This run uses the IHP SG13G2 PDK with a modified .lib file. The gates' delay, capacitance and power values were changed, so the results differ from those of the original IHP SG13G2. The other PDK files (.lef, .gds, wire RC) are unchanged.

File: src/rtl/if_fetch_queue.sv
// if_fetch_queue: fetch front end issuing in-order requests and presenting predecoded bundles to decode.
// Define IF_FETCHQ_BYPASS_EN to forward a response straight to decode when the queue is empty.
module if_fetch_queue #(
    parameter int          DEPTH    = 4,
    parameter logic [31:0] RESET_PC = 32'h0000_0000
) (
    input  logic        clk,
    input  logic        rst,
    output logic        req_valid,
    output logic [31:0] req_addr,
    input  logic        req_ready,
    input  logic        rsp_valid,
    input  logic [31:0] rsp_data,
    input  logic        bp_taken,
    input  logic [31:0] bp_target,
    input  logic        redirect_valid,
    input  logic [31:0] redirect_pc,
    input  logic        id_stall,
    output logic        id_valid,
    output logic [31:0] id_inst,
    output logic [31:0] id_pc,
    output logic [31:0] id_pc4,
    output logic [31:0] id_predict_pc,
    output logic        id_is_conditional_branch,
    output logic        id_is_jalr,
    output logic        id_is_jal,
    output logic        id_predict_taken
);
    localparam int AW = $clog2(DEPTH);
    localparam int CW = AW + 1;

    typedef struct packed {
        logic [31:0] pc;
        logic        taken;
        logic [31:0] target;
    } meta_t;

    typedef struct packed {
        logic [31:0] inst;
        logic [31:0] pc;
        logic [31:0] pc4;
        logic [31:0] predict_pc;
        logic        cond;
        logic        jalr;
        logic        jal;
        logic        taken;
    } entry_t;

    logic [31:0]   pc;
    logic [CW-1:0] outstanding;
    logic [CW-1:0] drop;
    logic [CW-1:0] count;
    logic [CW:0]   credit_used;
    meta_t         meta_mem [DEPTH];
    entry_t        q_mem [DEPTH];
    logic [AW-1:0] meta_wr;
    logic [AW-1:0] meta_rd;
    logic [AW-1:0] q_wr;
    logic [AW-1:0] q_rd;
    logic          accept;
    logic          rsp_live;
    logic          byp;
    logic          push_q;
    logic          pop_q;
    entry_t        rsp_entry;
    entry_t        head;
    entry_t        out;
    entry_t        sel;

    function automatic entry_t build(input meta_t m, input logic [31:0] inst);
        entry_t e;
        e.inst       = inst;
        e.pc         = m.pc;
        e.pc4        = m.pc + 32'd4;
        e.predict_pc = m.target;
        e.taken      = m.taken;
        e.cond       = inst[6:0] == 7'b1100011;
        e.jalr       = inst[6:0] == 7'b1100111;
        e.jal        = inst[6:0] == 7'b1101111;
        return e;
    endfunction

    always_comb begin
        credit_used = {1'b0, outstanding} + {1'b0, count};
        req_valid   = !rst && !redirect_valid && credit_used < (CW+1)'(DEPTH) && drop == '0;
        req_addr    = pc;
        accept      = req_valid && req_ready;
        rsp_live    = rsp_valid && drop == '0;
        rsp_entry   = build(meta_mem[meta_rd], rsp_data);
        head        = q_mem[q_rd];
`ifdef IF_FETCHQ_BYPASS_EN
        byp         = count == '0 && !redirect_valid && rsp_live;
        out         = byp ? rsp_entry : head;
`else
        byp         = 1'b0;
        out         = head;
`endif
        id_valid    = count != '0 || byp;
        sel         = id_valid ? out : '0;
        pop_q       = count != '0 && !id_stall;
        // a bypassed word consumed by decode this cycle never occupies a slot
        push_q      = rsp_live && !(byp && !id_stall);
    end

    assign id_inst                  = sel.inst;
    assign id_pc                    = sel.pc;
    assign id_pc4                   = sel.pc4;
    assign id_predict_pc            = sel.predict_pc;
    assign id_is_conditional_branch = sel.cond;
    assign id_is_jalr               = sel.jalr;
    assign id_is_jal                = sel.jal;
    assign id_predict_taken         = sel.taken;

    always_ff @(posedge clk) begin
        if (!rst && !redirect_valid && accept)
            meta_mem[meta_wr] <= '{pc: pc, taken: bp_taken, target: bp_target};
        if (!rst && !redirect_valid && push_q)
            q_mem[q_wr] <= rsp_entry;
    end

    always_ff @(posedge clk) begin
        if (rst) begin
            pc          <= RESET_PC;
            outstanding <= '0;
            drop        <= '0;
            count       <= '0;
            meta_wr     <= '0;
            meta_rd     <= '0;
            q_wr        <= '0;
            q_rd        <= '0;
        end else if (redirect_valid) begin
            // every response still in flight belongs to the squashed path
            pc          <= redirect_pc;
            drop        <= outstanding - CW'(rsp_valid && outstanding != '0);
            outstanding <= outstanding - CW'(rsp_valid && outstanding != '0);
            count       <= '0;
            meta_wr     <= '0;
            meta_rd     <= '0;
            q_wr        <= '0;
            q_rd        <= '0;
        end else begin
            if (accept) begin
                pc      <= bp_taken ? bp_target : pc + 32'd4;
                meta_wr <= meta_wr + AW'(1);
            end
            if (rsp_valid && drop != '0)
                drop <= drop - CW'(1);
            if (rsp_live)
                meta_rd <= meta_rd + AW'(1);
            if (push_q)
                q_wr <= q_wr + AW'(1);
            if (pop_q)
                q_rd <= q_rd + AW'(1);
            count       <= count + CW'(push_q) - CW'(pop_q);
            outstanding <= outstanding + CW'(accept) - CW'(rsp_valid);
        end
    end
endmodule

File: config.mk
export PLATFORM = ihp-sg13g2
export DESIGN_NAME = if_fetch_queue
export DESIGN_NICKNAME = d
export VERILOG_FILES = /design/src/rtl/if_fetch_queue.sv
export SDC_FILE = /design/constraint.sdc
export NUM_CORES = 1
export LEC_CHECK = 0
export BUFFER_PORTS_ARGS = -buffer_cell sg13g2_buf_4
export CAP_MARGIN = 10
export CORE_ASPECT_RATIO = 1.1
export CORE_MARGIN = 24
export CORE_UTILIZATION = 40
export DETAILED_ROUTE_END_ITERATION = 7
export LIB_FILES = /design/modified/sg13g2_stdcell_typ_1p20V_25C.lib
export PLACE_DENSITY_LB_ADDON = 0.2
export SLEW_MARGIN = 0
export SYNTH_ARGS = -nofsm -noshare
export SYNTH_HDL_FRONTEND = slang
export SYNTH_SLANG_ARGS = --single-unit
File: constraint.sdc
create_clock -name clk -period 1.24 [get_ports clk]
set_input_delay 0.186 -clock clk [delete_from_list [all_inputs] [get_ports clk]]
set_output_delay 0.186 -clock clk [all_outputs]
set_load 0.005 [all_outputs]
File: ihp-sg13g2_excerpts/config.mk
# Some lines of ihp-sg13g2/config.mk
# A value set with ?= is a default, which the design's own settings replace.
export DONT_USE_CELLS += \
sg13g2_lgcp_1 \
sg13g2_sighold \
sg13g2_slgcp_1 \
sg13g2_dfrbp_2
export MIN_ROUTING_LAYER    ?= Metal2
export MAX_ROUTING_LAYER    ?= Metal5
File: ihp-sg13g2_excerpts/tech.lef
# Some lines of ihp-sg13g2/lef/sg13g2_tech.lef
LAYER Metal2
  TYPE ROUTING ;
  DIRECTION VERTICAL ;
  PITCH 0.48 ;
  WIDTH 0.20 ;
END Metal2
LAYER Metal3
  TYPE ROUTING ;
  DIRECTION HORIZONTAL ;
  PITCH 0.42 ;
  WIDTH 0.20 ;
END Metal3
LAYER Metal4
  TYPE ROUTING ;
  DIRECTION VERTICAL ;
  PITCH 0.48 ;
  WIDTH 0.20 ;
END Metal4
LAYER Metal5
  TYPE ROUTING ;
  DIRECTION HORIZONTAL ;
  PITCH 0.42 ;
  WIDTH 0.20 ;
END Metal5
# Some lines of ihp-sg13g2/lef/sg13g2_stdcell.lef
SITE CoreSite
  CLASS CORE ;
  SIZE 0.48 BY 3.78 ;
END CoreSite
File: ihp-sg13g2_excerpts/setRC.tcl
# Some lines of ihp-sg13g2/setRC.tcl
# kohm/um and pF/um, for estimates until the routed wires are extracted.
set_layer_rc -layer Metal2 -resistance 2.53519E-03 -capacitance 1.69121E-04
set_layer_rc -layer Metal3 -resistance 1.54329E-03 -capacitance 1.82832E-04
set_layer_rc -layer Metal4 -resistance 6.31424E-04 -capacitance 1.66454E-04
set_layer_rc -layer Metal5 -resistance 6.84051E-04 -capacitance 8.57431E-05
set_wire_rc -signal -resistance 2.07259E-03 -capacitance 1.73072E-04
set_wire_rc -clock -resistance 2.48603E-03 -capacitance 1.44812E-04
File: ihp-sg13g2_excerpts/modified/cells.lib
/* Modified .lib (not the original IHP SG13G2 values) */
/* An excerpt, not the whole library; the values are the modified ones that the flow read. It holds,
   for a selection of cell families, the type with the most total area after synthesis (run 1). It
   also covers part of the worst setup path after synthesis (run 1). Some of that path's arcs have
   their delay table, with only the index points near the path's slews and loads. Where several
   tables fit an arc's edges, the slowest sets its delay; tables that set no delay on this path are
   left out. Further tables are examples, with their first few index points only. Other cells,
   attributes and tables are omitted. */
/* /design/modified/sg13g2_stdcell_typ_1p20V_25C.lib (modified) */
library (sg13g2_stdcell_typ_1p20V_25C) {
  delay_model : table_lookup;
  capacitive_load_unit (1,pf);
  leakage_power_unit : "1pW";
  time_unit : "1ns";
  voltage_unit : "1V";
  input_threshold_pct_fall : 50;
  input_threshold_pct_rise : 50;
  nom_voltage : 1.2;
  output_threshold_pct_fall : 50;
  output_threshold_pct_rise : 50;
  slew_lower_threshold_pct_fall : 20;
  slew_lower_threshold_pct_rise : 20;
  slew_upper_threshold_pct_fall : 80;
  slew_upper_threshold_pct_rise : 80;
  power_lut_template (POWER_7x7ds1) {
    variable_1 : input_transition_time;
    variable_2 : total_output_net_capacitance;
  }
  lu_table_template (TIMING_DELAY_7x7ds1) {
    variable_1 : input_net_transition;
    variable_2 : total_output_net_capacitance;
  }
  power_lut_template (passive_POWER_7x1ds1) {
    variable_1 : input_transition_time;
  }
  cell (sg13g2_a21oi_1) {
    area : 9.072;
    cell_leakage_power : 139.662;
    pin (Y) {
      direction : "output";
      function : "!((A1*A2)+B1)";
    }
    pin (A1) {
      direction : "input";
      capacitance : 0.00235086;
    }
    pin (A2) {
      direction : "input";
      capacitance : 0.0023786;
    }
    pin (B1) {
      direction : "input";
      capacitance : 0.00224507;
    }
  }
  cell (sg13g2_a221oi_1) {
    area : 14.5152;
    pin (Y) {
      direction : "output";
      function : "!((A1*A2)+(B1*B2)+C1)";
      timing () {
        related_pin : "A2";
        timing_sense : negative_unate;
        timing_type : combinational;
        when : "(A1 * B1 * !B2 * !C1)";
        cell_rise (TIMING_DELAY_7x7ds1) {
          index_1 ("0.0186, 0.0966, 0.174");
          index_2 ("0.001, 0.0234");
          values ( \
            "0.0984554, 0.264172", \
            "0.123577, 0.290336", \
            "0.140643, 0.309774" \
          );
        }
      }
    }
    pin (A1) {
      direction : "input";
      capacitance : 0.00231391;
    }
    pin (A2) {
      direction : "input";
      capacitance : 0.00234193;
    }
    pin (B1) {
      direction : "input";
      capacitance : 0.00228113;
    }
    pin (B2) {
      direction : "input";
      capacitance : 0.00235606;
    }
    pin (C1) {
      direction : "input";
      capacitance : 0.0022276;
    }
  }
  cell (sg13g2_and2_1) {
    area : 9.072;
    cell_leakage_power : 165.132;
    pin (X) {
      direction : "output";
      function : "(A*B)";
      timing () {
        related_pin : "A";
        timing_sense : positive_unate;
        timing_type : combinational;
        cell_rise (TIMING_DELAY_7x7ds1) {
          index_1 ("0.0186, 0.0966, 0.174");
          index_2 ("0.001, 0.0234");
          values ( \
            "0.0338117, 0.0688918", \
            "0.0502285, 0.085805", \
            "0.0610016, 0.0969995" \
          );
        }
      }
    }
    pin (A) {
      direction : "input";
      capacitance : 0.00239001;
    }
    pin (B) {
      direction : "input";
      capacitance : 0.00238395;
    }
  }
  cell (sg13g2_buf_1) {
    area : 7.2576;
    cell_leakage_power : 138.999;
    pin (X) {
      direction : "output";
      function : "A";
      internal_power () {
        related_pin : "A";
        rise_power (POWER_7x7ds1) {
          index_1 ("0.0186, 0.0966");
          index_2 ("0.001, 0.0234, 0.039");
          values ( \
            "0.00502869, 0.00538949, 0.00538022", \
            "0.00478988, 0.00508562, 0.0051532" \
          );
        }
      }
    }
    pin (A) {
      direction : "input";
      capacitance : 0.00212759;
    }
  }
  cell (sg13g2_buf_16) {
    area : 45.36;
    pin (X) {
      direction : "output";
      function : "A";
      timing () {
        related_pin : "A";
        timing_sense : positive_unate;
        timing_type : combinational;
        cell_rise (TIMING_DELAY_7x7ds1) {
          index_1 ("0.0186, 0.0966");
          index_2 ("0.001, 0.3744, 0.624");
          values ( \
            "0.0279848, 0.064971, 0.0870015", \
            "0.046805, 0.084388, 0.106372" \
          );
        }
      }
    }
    pin (A) {
      direction : "input";
      capacitance : 0.0160269;
    }
  }
  cell (sg13g2_dfrbpq_1) {
    area : 48.9888;
    cell_leakage_power : 755.564;
    pin (Q) {
      direction : "output";
      function : "IQ";
      timing () {
        related_pin : "CLK";
        timing_sense : non_unate;
        timing_type : rising_edge;
        cell_rise (TIMING_DELAY_7x7ds1) {
          index_1 ("0.0186, 0.0966");
          index_2 ("0.001, 0.0234");
          values ( \
            "0.146933, 0.208263", \
            "0.18225, 0.24412" \
          );
        }
      }
    }
    pin (CLK) {
      direction : "input";
      capacitance : 0.00221574;
      internal_power () {
        rise_power (passive_POWER_7x1ds1) {
          index_1 ("0.0186, 0.0966");
          values ( \
            "0.0117096, 0.0113001" \
          );
        }
      }
    }
    pin (D) {
      direction : "input";
      capacitance : 0.0011357;
    }
    pin (RESET_B) {
      direction : "input";
      capacitance : 0.00406933;
    }
    ff (IQ,IQN) {
      clear : "RESET_B'";
      clocked_on : "CLK";
      next_state : "D";
    }
  }
  cell (sg13g2_inv_1) {
    area : 5.4432;
    cell_leakage_power : 110.886;
    pin (Y) {
      direction : "output";
      function : "!(A)";
      timing () {
        related_pin : "A";
        timing_sense : negative_unate;
        timing_type : combinational;
        cell_rise (TIMING_DELAY_7x7ds1) {
          index_1 ("0.0186, 0.0966");
          index_2 ("0.001, 0.0234, 0.039");
          values ( \
            "0.0131614, 0.054334, 0.0820077", \
            "0.0254934, 0.0815226, 0.110299" \
          );
        }
      }
    }
    pin (A) {
      direction : "input";
      capacitance : 0.00229396;
    }
  }
  cell (sg13g2_mux2_1) {
    area : 18.144;
    cell_leakage_power : 458.191;
    pin (X) {
      direction : "output";
      function : "(!S*A0)+(S*A1)";
      timing () {
        related_pin : "A0";
        timing_sense : positive_unate;
        timing_type : combinational;
        cell_rise (TIMING_DELAY_7x7ds1) {
          index_1 ("0.0186, 0.0966");
          index_2 ("0.001, 0.0234, 0.039");
          values ( \
            "0.0466575, 0.0883638, 0.114579", \
            "0.0676308, 0.109534, 0.135806" \
          );
        }
      }
      internal_power () {
        related_pin : "S";
        rise_power (POWER_7x7ds1) {
          index_1 ("0.0186, 0.0966, 0.174");
          index_2 ("0.001, 0.0234");
          values ( \
            "0.0142505, 0.0148481", \
            "0.0141071, 0.0146744", \
            "0.0140581, 0.0145142" \
          );
        }
      }
    }
    pin (A0) {
      direction : "input";
      capacitance : 0.00241908;
    }
    pin (A1) {
      direction : "input";
      capacitance : 0.00250961;
    }
    pin (S) {
      direction : "input";
      capacitance : 0.00439377;
    }
  }
  cell (sg13g2_nand2_1) {
    area : 7.2576;
    cell_leakage_power : 83.683;
    pin (Y) {
      direction : "output";
      function : "!(A*B)";
    }
    pin (A) {
      direction : "input";
      capacitance : 0.00230874;
    }
    pin (B) {
      direction : "input";
      capacitance : 0.0023825;
    }
  }
  cell (sg13g2_nand3_1) {
    area : 9.072;
    pin (Y) {
      direction : "output";
      function : "!(A*B*C)";
      timing () {
        related_pin : "B";
        timing_sense : negative_unate;
        timing_type : combinational;
        cell_fall (TIMING_DELAY_7x7ds1) {
          index_1 ("0.0966, 0.174, 0.3294");
          index_2 ("0.001, 0.0234");
          values ( \
            "0.0674058, 0.189605", \
            "0.0819714, 0.216419", \
            "0.101611, 0.262248" \
          );
        }
      }
    }
    pin (A) {
      direction : "input";
      capacitance : 0.00230382;
    }
    pin (B) {
      direction : "input";
      capacitance : 0.00240759;
    }
    pin (C) {
      direction : "input";
      capacitance : 0.00238334;
    }
  }
  cell (sg13g2_nor2_1) {
    area : 7.2576;
    cell_leakage_power : 95.362;
    pin (Y) {
      direction : "output";
      function : "!(A+B)";
    }
    pin (A) {
      direction : "input";
      capacitance : 0.00310149;
    }
    pin (B) {
      direction : "input";
      capacitance : 0.00297744;
    }
  }
  cell (sg13g2_nor4_2) {
    area : 21.7728;
    pin (Y) {
      direction : "output";
      function : "!(A+B+C+D)";
      timing () {
        related_pin : "B";
        timing_sense : negative_unate;
        timing_type : combinational;
        cell_rise (TIMING_DELAY_7x7ds1) {
          index_1 ("0.0186, 0.0966, 0.174");
          index_2 ("0.001, 0.0468, 0.078");
          values ( \
            "0.0915057, 0.32784, 0.486522", \
            "0.113324, 0.350801, 0.5098", \
            "0.127524, 0.369062, 0.528398" \
          );
        }
      }
    }
    pin (A) {
      direction : "input";
      capacitance : 0.00587406;
    }
    pin (B) {
      direction : "input";
      capacitance : 0.0058315;
    }
    pin (C) {
      direction : "input";
      capacitance : 0.0057855;
    }
    pin (D) {
      direction : "input";
      capacitance : 0.00564465;
    }
  }
  cell (sg13g2_o21ai_1) {
    area : 9.072;
    cell_leakage_power : 221.62;
    pin (Y) {
      direction : "output";
      function : "!((A1+A2)*B1)";
      timing () {
        related_pin : "A1";
        timing_sense : negative_unate;
        timing_type : combinational;
        cell_rise (TIMING_DELAY_7x7ds1) {
          index_1 ("0.0186, 0.0966");
          index_2 ("0.001, 0.0234");
          values ( \
            "0.0340892, 0.11405", \
            "0.0486276, 0.130576" \
          );
        }
      }
    }
    pin (A1) {
      direction : "input";
      capacitance : 0.00259609;
    }
    pin (A2) {
      direction : "input";
      capacitance : 0.00257226;
    }
    pin (B1) {
      direction : "input";
      capacitance : 0.00247142;
    }
  }
  cell (sg13g2_or2_1) {
    area : 9.072;
    cell_leakage_power : 135.576;
    pin (X) {
      direction : "output";
      function : "(A+B)";
      timing () {
        related_pin : "A";
        timing_sense : positive_unate;
        timing_type : combinational;
        cell_rise (TIMING_DELAY_7x7ds1) {
          index_1 ("0.0186, 0.0966, 0.174");
          index_2 ("0.001, 0.0234, 0.039");
          values ( \
            "0.03382, 0.0734046, 0.0994644", \
            "0.0561182, 0.0960168, 0.122108", \
            "0.0704982, 0.110918, 0.136985" \
          );
        }
      }
    }
    pin (A) {
      direction : "input";
      capacitance : 0.00251812;
    }
    pin (B) {
      direction : "input";
      capacitance : 0.00234306;
    }
  }
  cell (sg13g2_tiehi) {
    area : 7.2576;
    cell_leakage_power : 59.8081;
    pin (L_HI) {
      direction : "output";
      function : "1";
    }
  }
  cell (sg13g2_xnor2_1) {
    area : 14.5152;
    cell_leakage_power : 229.825;
    pin (Y) {
      direction : "output";
      function : "!(A^B)";
      timing () {
        related_pin : "A";
        timing_sense : non_unate;
        timing_type : combinational;
        cell_rise (TIMING_DELAY_7x7ds1) {
          index_1 ("0.0186, 0.0966");
          index_2 ("0.001, 0.0234, 0.039");
          values ( \
            "0.0364454, 0.124898, 0.185152", \
            "0.0548983, 0.146451, 0.206949" \
          );
        }
      }
    }
    pin (A) {
      direction : "input";
      capacitance : 0.004385;
    }
    pin (B) {
      direction : "input";
      capacitance : 0.00396888;
    }
  }
}
(results with the modified .lib)
Word level (Yosys, flattened, before mapping). Memory sizes are Yosys's and may differ from the RTL's. A register that Yosys moved wholly into a read port is not among the register bits. Cells that the tools add are included.

Logic and storage cells: 62. Memory bits (read-only): 0. Memory bits (writable): 788. Input bits: 103. Memories kept: 2. Output and inout bits: 166. Latch bits: 0. Bits in registers: 49.

Reduce and logical (&&, ||, !) cells: 20. Shift-type cells: 0. Divide/modulo/power cells: 0. Order comparisons: 1. $mul: 0. $add $sub $neg: 13. Mux-type cells: 15. Bitwise logic cells: 0. Eq/ne operators: 3.

Memory list: q_mem (words 4, width 132, rd ports 1, clocked after memory_dff 1, write ports 1, line 55) `entry_t q_mem [DEPTH];`; meta_mem (words 4, width 65, rd ports 1, clocked after memory_dff 1, write ports 1, line 54) `meta_t meta_mem [DEPTH];`.

Operators by type and width (number): 132-bit two-way mux (1); 32-bit two-way mux (3); 32-bit by 3-bit adder with 32-bit output (second input constant) (2); 7-bit == test (second input constant) (3); 1-bit logical AND (10); 3-bit two-way mux (3); 3-bit nonzero test (3); 3-bit by 1-bit subtractor with 3-bit output (3); 2-bit by 1-bit adder with 2-bit output (second input constant) (4); 2-bit two-way mux (4); 3-bit by 1-bit adder with 3-bit output (2); 3-bit by 3-bit adder with 4-bit output (1); 4-bit by 3-bit < comparator with 1-bit output (second input constant) (1); 1-bit two-way mux (4); 2-bit nonzero test (2); 1-bit logical NOT (3); 3-bit logical NOT (1); 3-bit by 1-bit subtractor with 3-bit output (second input constant) (1); 2-bit OR reduction (1).

Depth between registers and ports, before layout. Gate-level depths: netlist (run 1).

Depth in word-level cells: 8. Depth in mapped cells: 12. Depth with buffers taken out: 6.

Least setup slack after synthesis (run 1). OpenSTA, ideal clock, no wires.

Path type: register to register. From: register pc[5] (netlist: req_addr[5]). To: register pc[22] (netlist: req_addr[22]). Path buffers: 3. Data required time: 1.116 ns. Data arrival time: 0.872 ns. Stages on the path, launching flop included: 9. Path slack: 0.244 ns. Period minus slack after synthesis: 0.996 ns. Setup time: 0.124 ns. Path through: dfrbpq_1 buf_16 nand4_1 buf_4 nor4_2 nand3_1 buf_4 a21o_1 a221oi_1.

Cells in the longest elaborated chain, start to end: 4.

RTL lines: from (decl) (line 49) `logic [31:0] pc;`; from (signal assigned) (line 133) `pc <= redirect_pc;`; from (signal assigned) (line 143) `pc <= bp_taken ? bp_target : pc + 32'd4;`; 32-bit by 3-bit adder with 32-bit output (line 143); 32-bit two-way mux (line 143); 32-bit two-way mux (line 142) `if (accept) begin`; 32-bit two-way mux (line 131) `end else if (redirect_valid) begin`.

No other way between the ends. The select of a mux whose other input is x is not followed. A chain may end at the register's enable or synchronous reset.

The excerpt's cells in the synthesized netlist (run 1).
Instances and area: dfrbpq_1 (number 833, area of all instances 40807.7 um^2); mux2_1 (number 658, area of all instances 11938.8 um^2); buf_1 (number 232, area of all instances 1683.8 um^2); o21ai_1 (number 176, area of all instances 1596.7 um^2); and2_1 (number 153, area of all instances 1388.0 um^2); nand2_1 (number 175, area of all instances 1270.1 um^2); a21oi_1 (number 42, area of all instances 381.0 um^2); xnor2_1 (number 25, area of all instances 362.9 um^2); nor2_1 (number 49, area of all instances 355.6 um^2); inv_1 (number 41, area of all instances 223.2 um^2); nand3_1 (number 21, area of all instances 190.5 um^2); a221oi_1 (number 11, area of all instances 159.7 um^2); buf_16 (number 2, area of all instances 90.7 um^2); or2_1 (number 6, area of all instances 54.4 um^2); nor4_2 (number 1, area of all instances 21.8 um^2); tiehi (number 1, area of all instances 7.3 um^2); other types (20) (number 444, area of all instances 10165.4 um^2); all cells (number 2870, area of all instances 70697.4 um^2).

Cell delays on the worst setup path before layout (run 1). OpenSTA, ideal clock, no wires.

Path type: register to register. Launch clock arrival: 0.0000 ns.

Arc by arc: dfrbpq_1 (pins CLK to Q, edges rise to rise, slew at the input 0.0000 ns, load 0.0213 pF, arc delay 0.1940 ns, output arrival 0.1940 ns); buf_16 (pins A to X, edges rise to rise, slew at the input 0.0894 ns, load 0.0205 pF, arc delay 0.0470 ns, output arrival 0.2410 ns); nand4_1 (pins D to Y, edges rise to fall, slew at the input 0.0112 ns, load 0.0033 pF, arc delay 0.0842 ns, output arrival 0.3251 ns); buf_4 (pins A to X, edges fall to fall, slew at the input 0.0664 ns, load 0.0149 pF, arc delay 0.0475 ns, output arrival 0.3727 ns); nor4_2 (pins B to Y, edges fall to rise, slew at the input 0.0140 ns, load 0.0166 pF, arc delay 0.1709 ns, output arrival 0.5436 ns); nand3_1 (pins B to Y, edges rise to fall, slew at the input 0.1744 ns, load 0.0033 pF, arc delay 0.0960 ns, output arrival 0.6396 ns); buf_4 (pins A to X, edges fall to fall, slew at the input 0.0608 ns, load 0.0322 pF, arc delay 0.0522 ns, output arrival 0.6918 ns); a21o_1 (pins A1 to X, edges fall to fall, slew at the input 0.0201 ns, load 0.0023 pF, arc delay 0.0799 ns, output arrival 0.7718 ns); a221oi_1 (pins A2 to Y, edges fall to rise, slew at the input 0.0214 ns, load 0.0011 pF, arc delay 0.1003 ns, output arrival 0.8721 ns).

Data arrival time: 0.8721 ns. Data required time: 1.1159 ns. Path slack: 0.2438 ns.

(results with the modified .lib)
==> results_dict.tcl, run 1 <==
set metrics [dict create \
    dr.pass1.iters 5 \
    cts-buffers-inserted 122 \
    layout-drive-gt1-share_pct 12.4 \
    cellLeakagePower_nw 6700 \
    syn_inst 2870 \
    synth_top_cell_by_area "dfrbpq_1" \
    synth_top_area_share_pct 57.7 \
    timing.final.ws_setup_ps 111 \
    yosysSeqAreaShare_pct 57.7 \
    grt_max_degree 17 \
    die_x_um 449 \
    gr-total-overflow 0 \
    wl_um 142000 \
    crit_family "buffers and inverters" \
    slowest_delay_ps 160 \
    arrival_ps 1170 \
    antenna_found_initial 1 \
    area_delta_synth_final_pct 23.3 \
    yosys_warnings 1 \
    stdcell_count 4176 \
    metal4_length_um 1660 \
    die_h_um 489 \
    slew_violations 0 \
    routed-wl-metal3_um 68500 \
    place.gp.congestion 0.538 \
    vias 23900 \
    fin_util_pct 50.0 \
    syn_area_per_cell_um2 24.6 \
    cts_tree "done" \
    ctsRootBufferMaster "buf_16" \
    drc 0 \
    crit_top_cell "buf_1" \
    finalPower_mw 73.6 \
    drv_cap 0 \
    n_tap_cell 0 \
    cts_buffer_depth 3 \
    port_buffers 268 \
    timing.fmax_mhz 886 \
    vias_per_cell 5.73 \
    core_um2 174000 \
    die_area_um2 219000 \
    drv_fanout 1 \
    ys_seq_elements 833 \
    synth.area.top_cells "dfrbpq_1, mux2_1, mux4_1" \
    track_usage_pct 8.30 \
    netlist_area_um2 70700 \
    hpwl_um 113000 \
    grt_pass1_wl_um 208000 \
    synth.distinct_cells 36 \
    slowest_stage "dfrbpq_1" \
    cp_data_required_time_ps 1280 \
    worstMarginPinSlew_ps 304 \
    routedLengthmetal2_um 72000 \
    drt-initial-drc-count 878 \
    clk_latency_ps 160 \
    finalClockSkew_ps 9.55 \
    rsz0062_at_grt "no" \
    final.min_clock_period_ps 1130 \
    ant_nets 0 \
    dp_slack_ps 35.8 \
    min_period_over_period_pct 91.0 \
    relSlewSlack_pct 87.9 \
    num_rows 115 \
    path_class "reg2reg" \
    first_global_vias 26400 \
    path_clk_slew_ps 10 \
    start_util_pct 40.6 \
    worstSetupEndpointType "register" \
    dp.cells 4041 \
    p_per_area_nw_per_um2 844 \
    peakVddDrop_mv 36.3 \
    violations "max-fanout violations" \
    final_cell_mix "dfrbpq_1, tiehi, mux2_1" \
    crit_fanout 8 \
    setup.worst_path.start_class "register" \
    worst-path-buf-inv 5 \
    wl_per_cell_um 34.0 \
    cts_sinks 833 \
    io_pins 269 \
    ctsHoldBuffers 0 \
    layout.nets 4272 \
    outcome "complete, but fails checks" \
    hold_viol_final 0 \
    antennaDiodeCount 0 \
    crit_chain "buf_2, buf_1, mux4_1, buf_1, and2_1, and4_1, buf_1, nand4_1, xor2_1, buf_2, o21ai_1" \
    setup_tns_ps 0 \
    hold_path.class "in2reg" \
    final-setup-viol-count 0 \
    htree_levels 4 \
]
## cell type report
class	count	area (µm²)
Multi-Input combinational cell	1672	27000
Inverter	41	223
Fill cell	9365	87100
Clock buffer	130	5900
Clock inverter	1	5.44
Sequential cell	833	40800
Tie cell	833	6050
Timing Repair Buffer	666	7200
## final timing paths
path / startpoint / to / slack (ps) / cells after the start
hold / removal: rst / req_addr[21] / 150 / 2
setup reg to reg: register / q_mem[2][66] / 110 / 11
setup / recovery: register / q_mem[2][66] / 110 / 11
hold reg to reg: meta_mem[3][54] / meta_mem[3][54] / 230 / 2
## routing by layer
layer,vias to the layer above,GRT usage (%),part of all wire (%)
Metal5,-,0,0.037
Metal4,6,0.0572,1.2
Metal3,186,14.6,48
Metal2,10900,18.9,51
Metal1,12900,-,-
## timing repair
action / 4_1_cts / 5_1_grt
setup buffers: 0 / 4
endpoints found under the setup margin: 0 / 37
resized for setup: 0 / 2
## flip-flops by register name, summed over array words and instances (netlist names), 3 cells and up, named ones only
| name | flops |
|---|---|
| outstanding | 3 |
| meta_mem | 260 |
| count | 3 |
| req_addr | 32 |
| q_mem | 520 |
| drop | 3 |
## per-stage QoR
step           hold WS [ps]  instance area [µm²]
2_1_floorplan           218                76700
3_3_place_gp            225                81200
3_5_place_dp            229                81200
4_1_cts                64.1                87100
5_1_grt                66.3                87200
6_report                147                87200
## worst register-to-register path, stage by stage, from the launching register on
cell	delay, ps
dfrbpq_1	160
buf_2	60
buf_1	110
mux4_1	110
buf_1	70
and2_1	60
and4_1	100
buf_1	70
nand4_1	110
xor2_1	80
buf_2	50
o21ai_1	40
## where the power goes
| part | total (mW) | switching (mW) | internal [mW] |
|---|---|---|---|
| registers | 44.3 | 0.982 | 43.3 |
| logic | 8.58 | 2.89 | 5.70 |
| clock network | 20.7 | 7.25 | 13.4 |
| total | 73.6 | 11.1 | 62.5 |
## logic make-up (layout without fill, tap and decap cells)
group,after synthesis,count (layout),synth area share (%)
other cells,1,833,0.0103
mux,853,853,27.4
xor+xnor,40,40,0.821
flops,833,833,57.7
compound gates,259,259,3.52
simple gates,520,520,6.42
buf+inv,364,838,4.11
## synth_stat cells, drive strengths merged
master	number
buf	323
a221oi	11
or3	2
or2	6
xnor2	25
nand2b	17
and4	7
nor2	50
nor4	8
mux2	658
o21ai	176
tiehi	1
xor2	15
a21oi	42
nand3b	6
a21o	12
and2	153
nand4	27
nor2b	5
inv	41
and3	9
a22oi	18
nand2	176
nor3	30
nand3	21
mux4	195
dfrbpq	833
or4	3
No activity file was read; power rests on OpenSTA's default activity.
==> run 2: changes to the inputs <==
==> constraint.sdc (replaced) <==
create_clock -name clk -period 1.24 [get_ports clk]
set_input_delay 0.186 -clock clk [delete_from_list [all_inputs] [get_ports clk]]
set_output_delay 0.186 -clock clk [all_outputs]
set_load 0.01 [all_outputs]
(results with the modified .lib)
==> run 2 against run 1 <==
  * The flow still finishes with violations (max-fanout violations)
  * Utilization fell by 0.050 points
  * Wire length rose by 0.30%
  * Non-clock buffer count fell by 6
  * Critical path depth fell by 2
  * Clock power barely moved
  * Largest cell class unchanged
==> results_dict.tcl, run 2 (same netlist as run 1, synthesis figures left out) <==
set metrics [dict create \
    n_tap_cell 0 \
    wl_per_cell_um 34.2 \
    switchingPower_mw 11.2 \
    clk_latency_ps 160 \
    first_global_vias 26900 \
    die_x_um 449 \
    path_class "reg2reg" \
    path_clk_slew_ps 10 \
    hold_viol_final 0 \
    worstMarginPinSlew_ps 228 \
    area_delta_synth_final_pct 23.2 \
    slowest_delay_ps 160 \
    final_cell_mix "dfrbpq_1, tiehi, mux2_1" \
    outcome "complete, but fails checks" \
    antennaDiodeCount 0 \
    port_buffers 268 \
    num_rows 115 \
    layout.nets 4266 \
    slew_violations 0 \
    hold_path.class "in2reg" \
    cts-buffers-inserted 122 \
    dr.pass1.iters 4 \
    multi_input_area_um2 27000 \
    drc 0 \
    cts_sinks 833 \
    arrival_ps 1210 \
    drt-initial-drc-count 857 \
    die_area_um2 219000 \
    die_h_um 489 \
    htree_levels 4 \
    rsz0062_at_grt "no" \
    fillCellCount 9378 \
    grt_pass1_wl_um 210000 \
    finalClockSkew_ps 10.1 \
    crit_fanout 8 \
    setup_tns_ps 0 \
    cts_buffer_depth 3 \
    swShare_pct 15.2 \
    worstSetupEndpointType "register" \
    ff_latch_area_um2 40800 \
    core_um2 174000 \
    io_pins 269 \
    top_register "q_mem" \
    track_usage_pct 8.38 \
    peakVddDrop_mv 16.5 \
    seq_power_share_pct 60.2 \
    cellLeakagePower_nw 6700 \
    timing.fmax_mhz 861 \
    layout-drive-gt1-share_pct 12.1 \
    ant_nets 0 \
    grt_max_degree 17 \
    ctsRootBufferMaster "buf_16" \
    pwr-share-clk_pct 28.1 \
    antenna_found_initial 0 \
    vias 24100 \
    relSlewSlack_pct 90.9 \
    crit_chain "buf_2, buf_1, mux4_1, and3_1, and3_1, buf_1, nand4_1, xor2_1, o21ai_1" \
    cts_tree "done" \
    internal_power_mw 62.5 \
    finalPower_mw 73.6 \
    violations "max-fanout violations" \
    cp_data_required_time_ps 1290 \
    dp_slack_ps 72.6 \
    drv_fanout 1 \
    largest_reg_flops 520 \
    hpwl_um 113000 \
    vias_per_cell 5.77 \
    start_util_pct 40.6 \
    slowest_stage "dfrbpq_1" \
    timing.final.ws_setup_ps 79.0 \
    wl_um 143000 \
    final-setup-viol-count 0 \
    final.min_clock_period_ps 1160 \
    min_period_over_period_pct 93.6 \
    p_comb_share_pct 11.7 \
    gr-total-overflow 0 \
    place.gp.congestion 0.537 \
    setup.worst_path.start_class "register" \
    drv_cap 0 \
    p_per_area_nw_per_um2 846 \
]
[run 2: cell count changes in the layout (fill, tap and decap cells not counted), sizes merged]
cell / delta
buf: -6
[run 2: area by class of cell]
cell class              instances  area share [%]
clock inverters                 1         0.00625
multi-input cells            1672            31.0
tie cells                     833            6.94
clock buffers                 130            6.77
flip-flops and latches        833            46.9
inverters                      41           0.256
repair buffers                660            8.17
[run 2: power groups by stage]
stage	Combinational [mW]	Sequential, mW	Clock, mW
6_report	8.61	44.3	20.7
5_1_grt	9.35	44.6	21.9
4_1_cts	8.75	44.3	21.0
3_5_place_dp	8.69	44.5	0
3_3_place_gp	8.64	44.4	0
2_1_floorplan	6.63	44.1	0
[run 2: metrics by stage]
step | std cells | instance area, µm² | hold slack (ps) | util [%]
after floorplan | 3702 | 76700 | 218 | -
after global placement | 4037 | 81200 | 225 | 46.6
after detailed placement | 4037 | 81200 | 228 | 46.6
after CTS | 4168 | 87100 | 48.9 | 50.0
after global routing | 4170 | 87100 | 27.2 | 50.0
final | 4170 | 87100 | 139 | 50.0
[run 2: repair_timing]
| action | 4_1_cts | 5_1_grt |
|---|---|---|
| hold buffers | 0 | 0 |
| setup buffers | 0 | 2 |
| setup endpoints to repair | 0 | 36 |
| gates resized for setup | 0 | 1 |
[run 2: per-layer routing]
layer / up-vias / track usage (%) / wire (µm)
Metal1: 12900 / - / -
Metal2: 10900 / 18.9 / 71600
Metal3: 224 / 14.8 / 69300
Metal4: 4 / 0.0629 / 1530
Metal5: - / 0.0323 / 165
[run 2: path summary, 6_finish.rpt]
kind	start	end	slack, ps	cells past startpoint
hold reg to reg	q_mem[2][2]	q_mem[2][2]	230	2
setup reg to reg	register	q_mem[0][64]	80	9
setup / recovery	register	q_mem[0][64]	80	9
hold / removal	rst	req_addr[22]	140	2
[run 2: worst max-delay path: cells and delay by family (launching register included)]
kind                      cells  cell delay (ps)
AOI/OAI and AO/OA             1               50
xor gates and xnor gates      1              100
buffers and inverters         3              250
DFF                           1              160
muxes                         1              160
and+or+nand+nor               3              330
==> run 3: changes to the inputs <==
Settings changed: CORE_UTILIZATION 40 to 50, GPL_ROUTABILITY_DRIVEN from default to 0.
(results with the modified .lib)
==> run 3 against run 2 <==
  * The flow still finishes with violations (max-fanout violations)
  * Utilization up 12 points
  * Clock skew down 3.3 ps
  * Maximum frequency down 1.8%
  * Largest cell class unchanged
  * Largest power group unchanged
==> results_dict.tcl, run 3 (same netlist as run 1, synthesis figures left out) <==
set metrics [dict create \
    track_usage_pct 9.81 \
    hold-worst-slack_ps 134 \
    worstSetupEndpointType "register" \
    fillCellCount 6549 \
    largest_reg_flops 520 \
    htree_levels 4 \
    wl_per_cell_um 32.9 \
    peakVddDrop_mv 18.5 \
    grt_pass1_wl_um 204000 \
    vias_per_cell 5.78 \
    dp_slack_ps 39.8 \
    clk_latency_ps 160 \
    final-setup-viol-count 0 \
    crit_fanout 8 \
    antenna_found_initial 1 \
    timing.fmax_mhz 846 \
    ant_nets 0 \
    worstMarginPinSlew_ps 296 \
    finalClockSkew_ps 6.85 \
    first_global_vias 26500 \
    final_cell_mix "dfrbpq_1, tiehi, mux2_1" \
    final_area_um2 86900 \
    use_metal4_pct 0.0721 \
    hold_path.class "in2reg" \
    gr-total-overflow 0 \
    violations "max-fanout violations" \
    gr-max-usage-layer "Metal2" \
    finalPower_mw 73.5 \
    slew_violations 0 \
    cts_buffer_depth 3 \
    cts_tree "done" \
    final.min_clock_period_ps 1180 \
    min_period_over_period_pct 95.3 \
    cellLeakagePower_nw 4490 \
    n_tap_cell 0 \
    ctsRootBufferMaster "buf_16" \
    outcome "complete, but fails checks" \
    ff_latch_area_um2 40800 \
    stdcell_count 4155 \
    gr-usage-metal3_pct 16.8 \
    die_x_um 407 \
    die_h_um 442 \
    num_rows 103 \
    hpwl_um 107000 \
    grt_max_degree 17 \
    setup_tns_ps 0 \
    drt-initial-drc-count 993 \
    layout.nets 4251 \
    layout-drive-gt1-share_pct 11.5 \
    core_um2 139000 \
    setup.worst_path.start_class "register" \
    relSlewSlack_pct 88.2 \
    drv_cap 0 \
    path_clk_slew_ps 10 \
    dpl-instance-area_um2 81000 \
    vias 24000 \
    cts_sinks 833 \
    hold_viol_final 0 \
    drc 0 \
    port_buffers 268 \
    timing.final.ws_setup_ps 58.1 \
    p_per_area_nw_per_um2 845 \
    io_pins 269 \
    antennaDiodeCount 0 \
    die_area_um2 180000 \
    area_delta_synth_final_pct 23.0 \
    cp_data_required_time_ps 1280 \
    path_class "reg2reg" \
    wl_um 137000 \
    multi_input_area_um2 27000 \
    ctsHoldBuffers 0 \
    cts-buffers-inserted 122 \
    dp.cells 4019 \
    drv_fanout 1 \
    arrival_ps 1220 \
    start_util_pct 50.7 \
    fin_util_pct 62.4 \
    grtUsagemetal2_pct 22.9 \
    dr.pass1.iters 5 \
    top_register "q_mem" \
]
==> run 3: changes by cell type in the layout (fill, tap and decap cells not counted), moves of 2 or more <==
cell	before	now
buf_1	296	308
buf_8	6	8
buf_4	290	285
buf_2	68	44
==> run 3: final timing paths <==
check,cells after the start,end,slack (ps),start
worst min-delay path,2,req_addr[21],130,rst
worst max-delay path,10,q_mem[1][66],60,register
worst max register to register,10,q_mem[1][66],60,register
worst min register to register,2,q_mem[1][44],230,q_mem[1][44]
==> run 3: repair_timing <==
action / in CTS / in global routing
setup buffers: 0 / 5
resized for setup: 0 / 4
endpoints found under the hold margin: 0 / 0
endpoints found under the setup margin: 0 / 50
==> run 3: worst max-delay path, stage by stage (launching register included) <==
cell and delay [ps]:
dfrbpq_1 210, buf_8 60, buf_2 70, mux4_1 100, and4_1 130, and4_1 110, buf_1 80, nand4_1 110
xor2_1 80, buf_2 50, o21ai_1 50
==> run 3: final cells by class <==
| class | instances | share of cell area, % |
|---|---|---|
| clock buffers | 130 | 6.78 |
| clock inverters | 1 | 0.00626 |
| inverters | 41 | 0.257 |
| multi-input cells | 1672 | 31.1 |
| flip-flops and latches | 833 | 46.9 |
| tie cells | 833 | 6.95 |
| repair buffers | 645 | 8.01 |
==> run 3: where the power goes <==
group	internal [mW]	total, mW	switching, mW
clock	13.4	20.6	7.18
sequential	43.3	44.4	1.05
combinational	5.67	8.47	2.80
==> run 3: layer usage <==
metal	routed length, µm	vias up
Metal5	43	-
Metal4	2110	8
Metal3	64300	289
Metal2	70400	10900
Metal1	-	12800
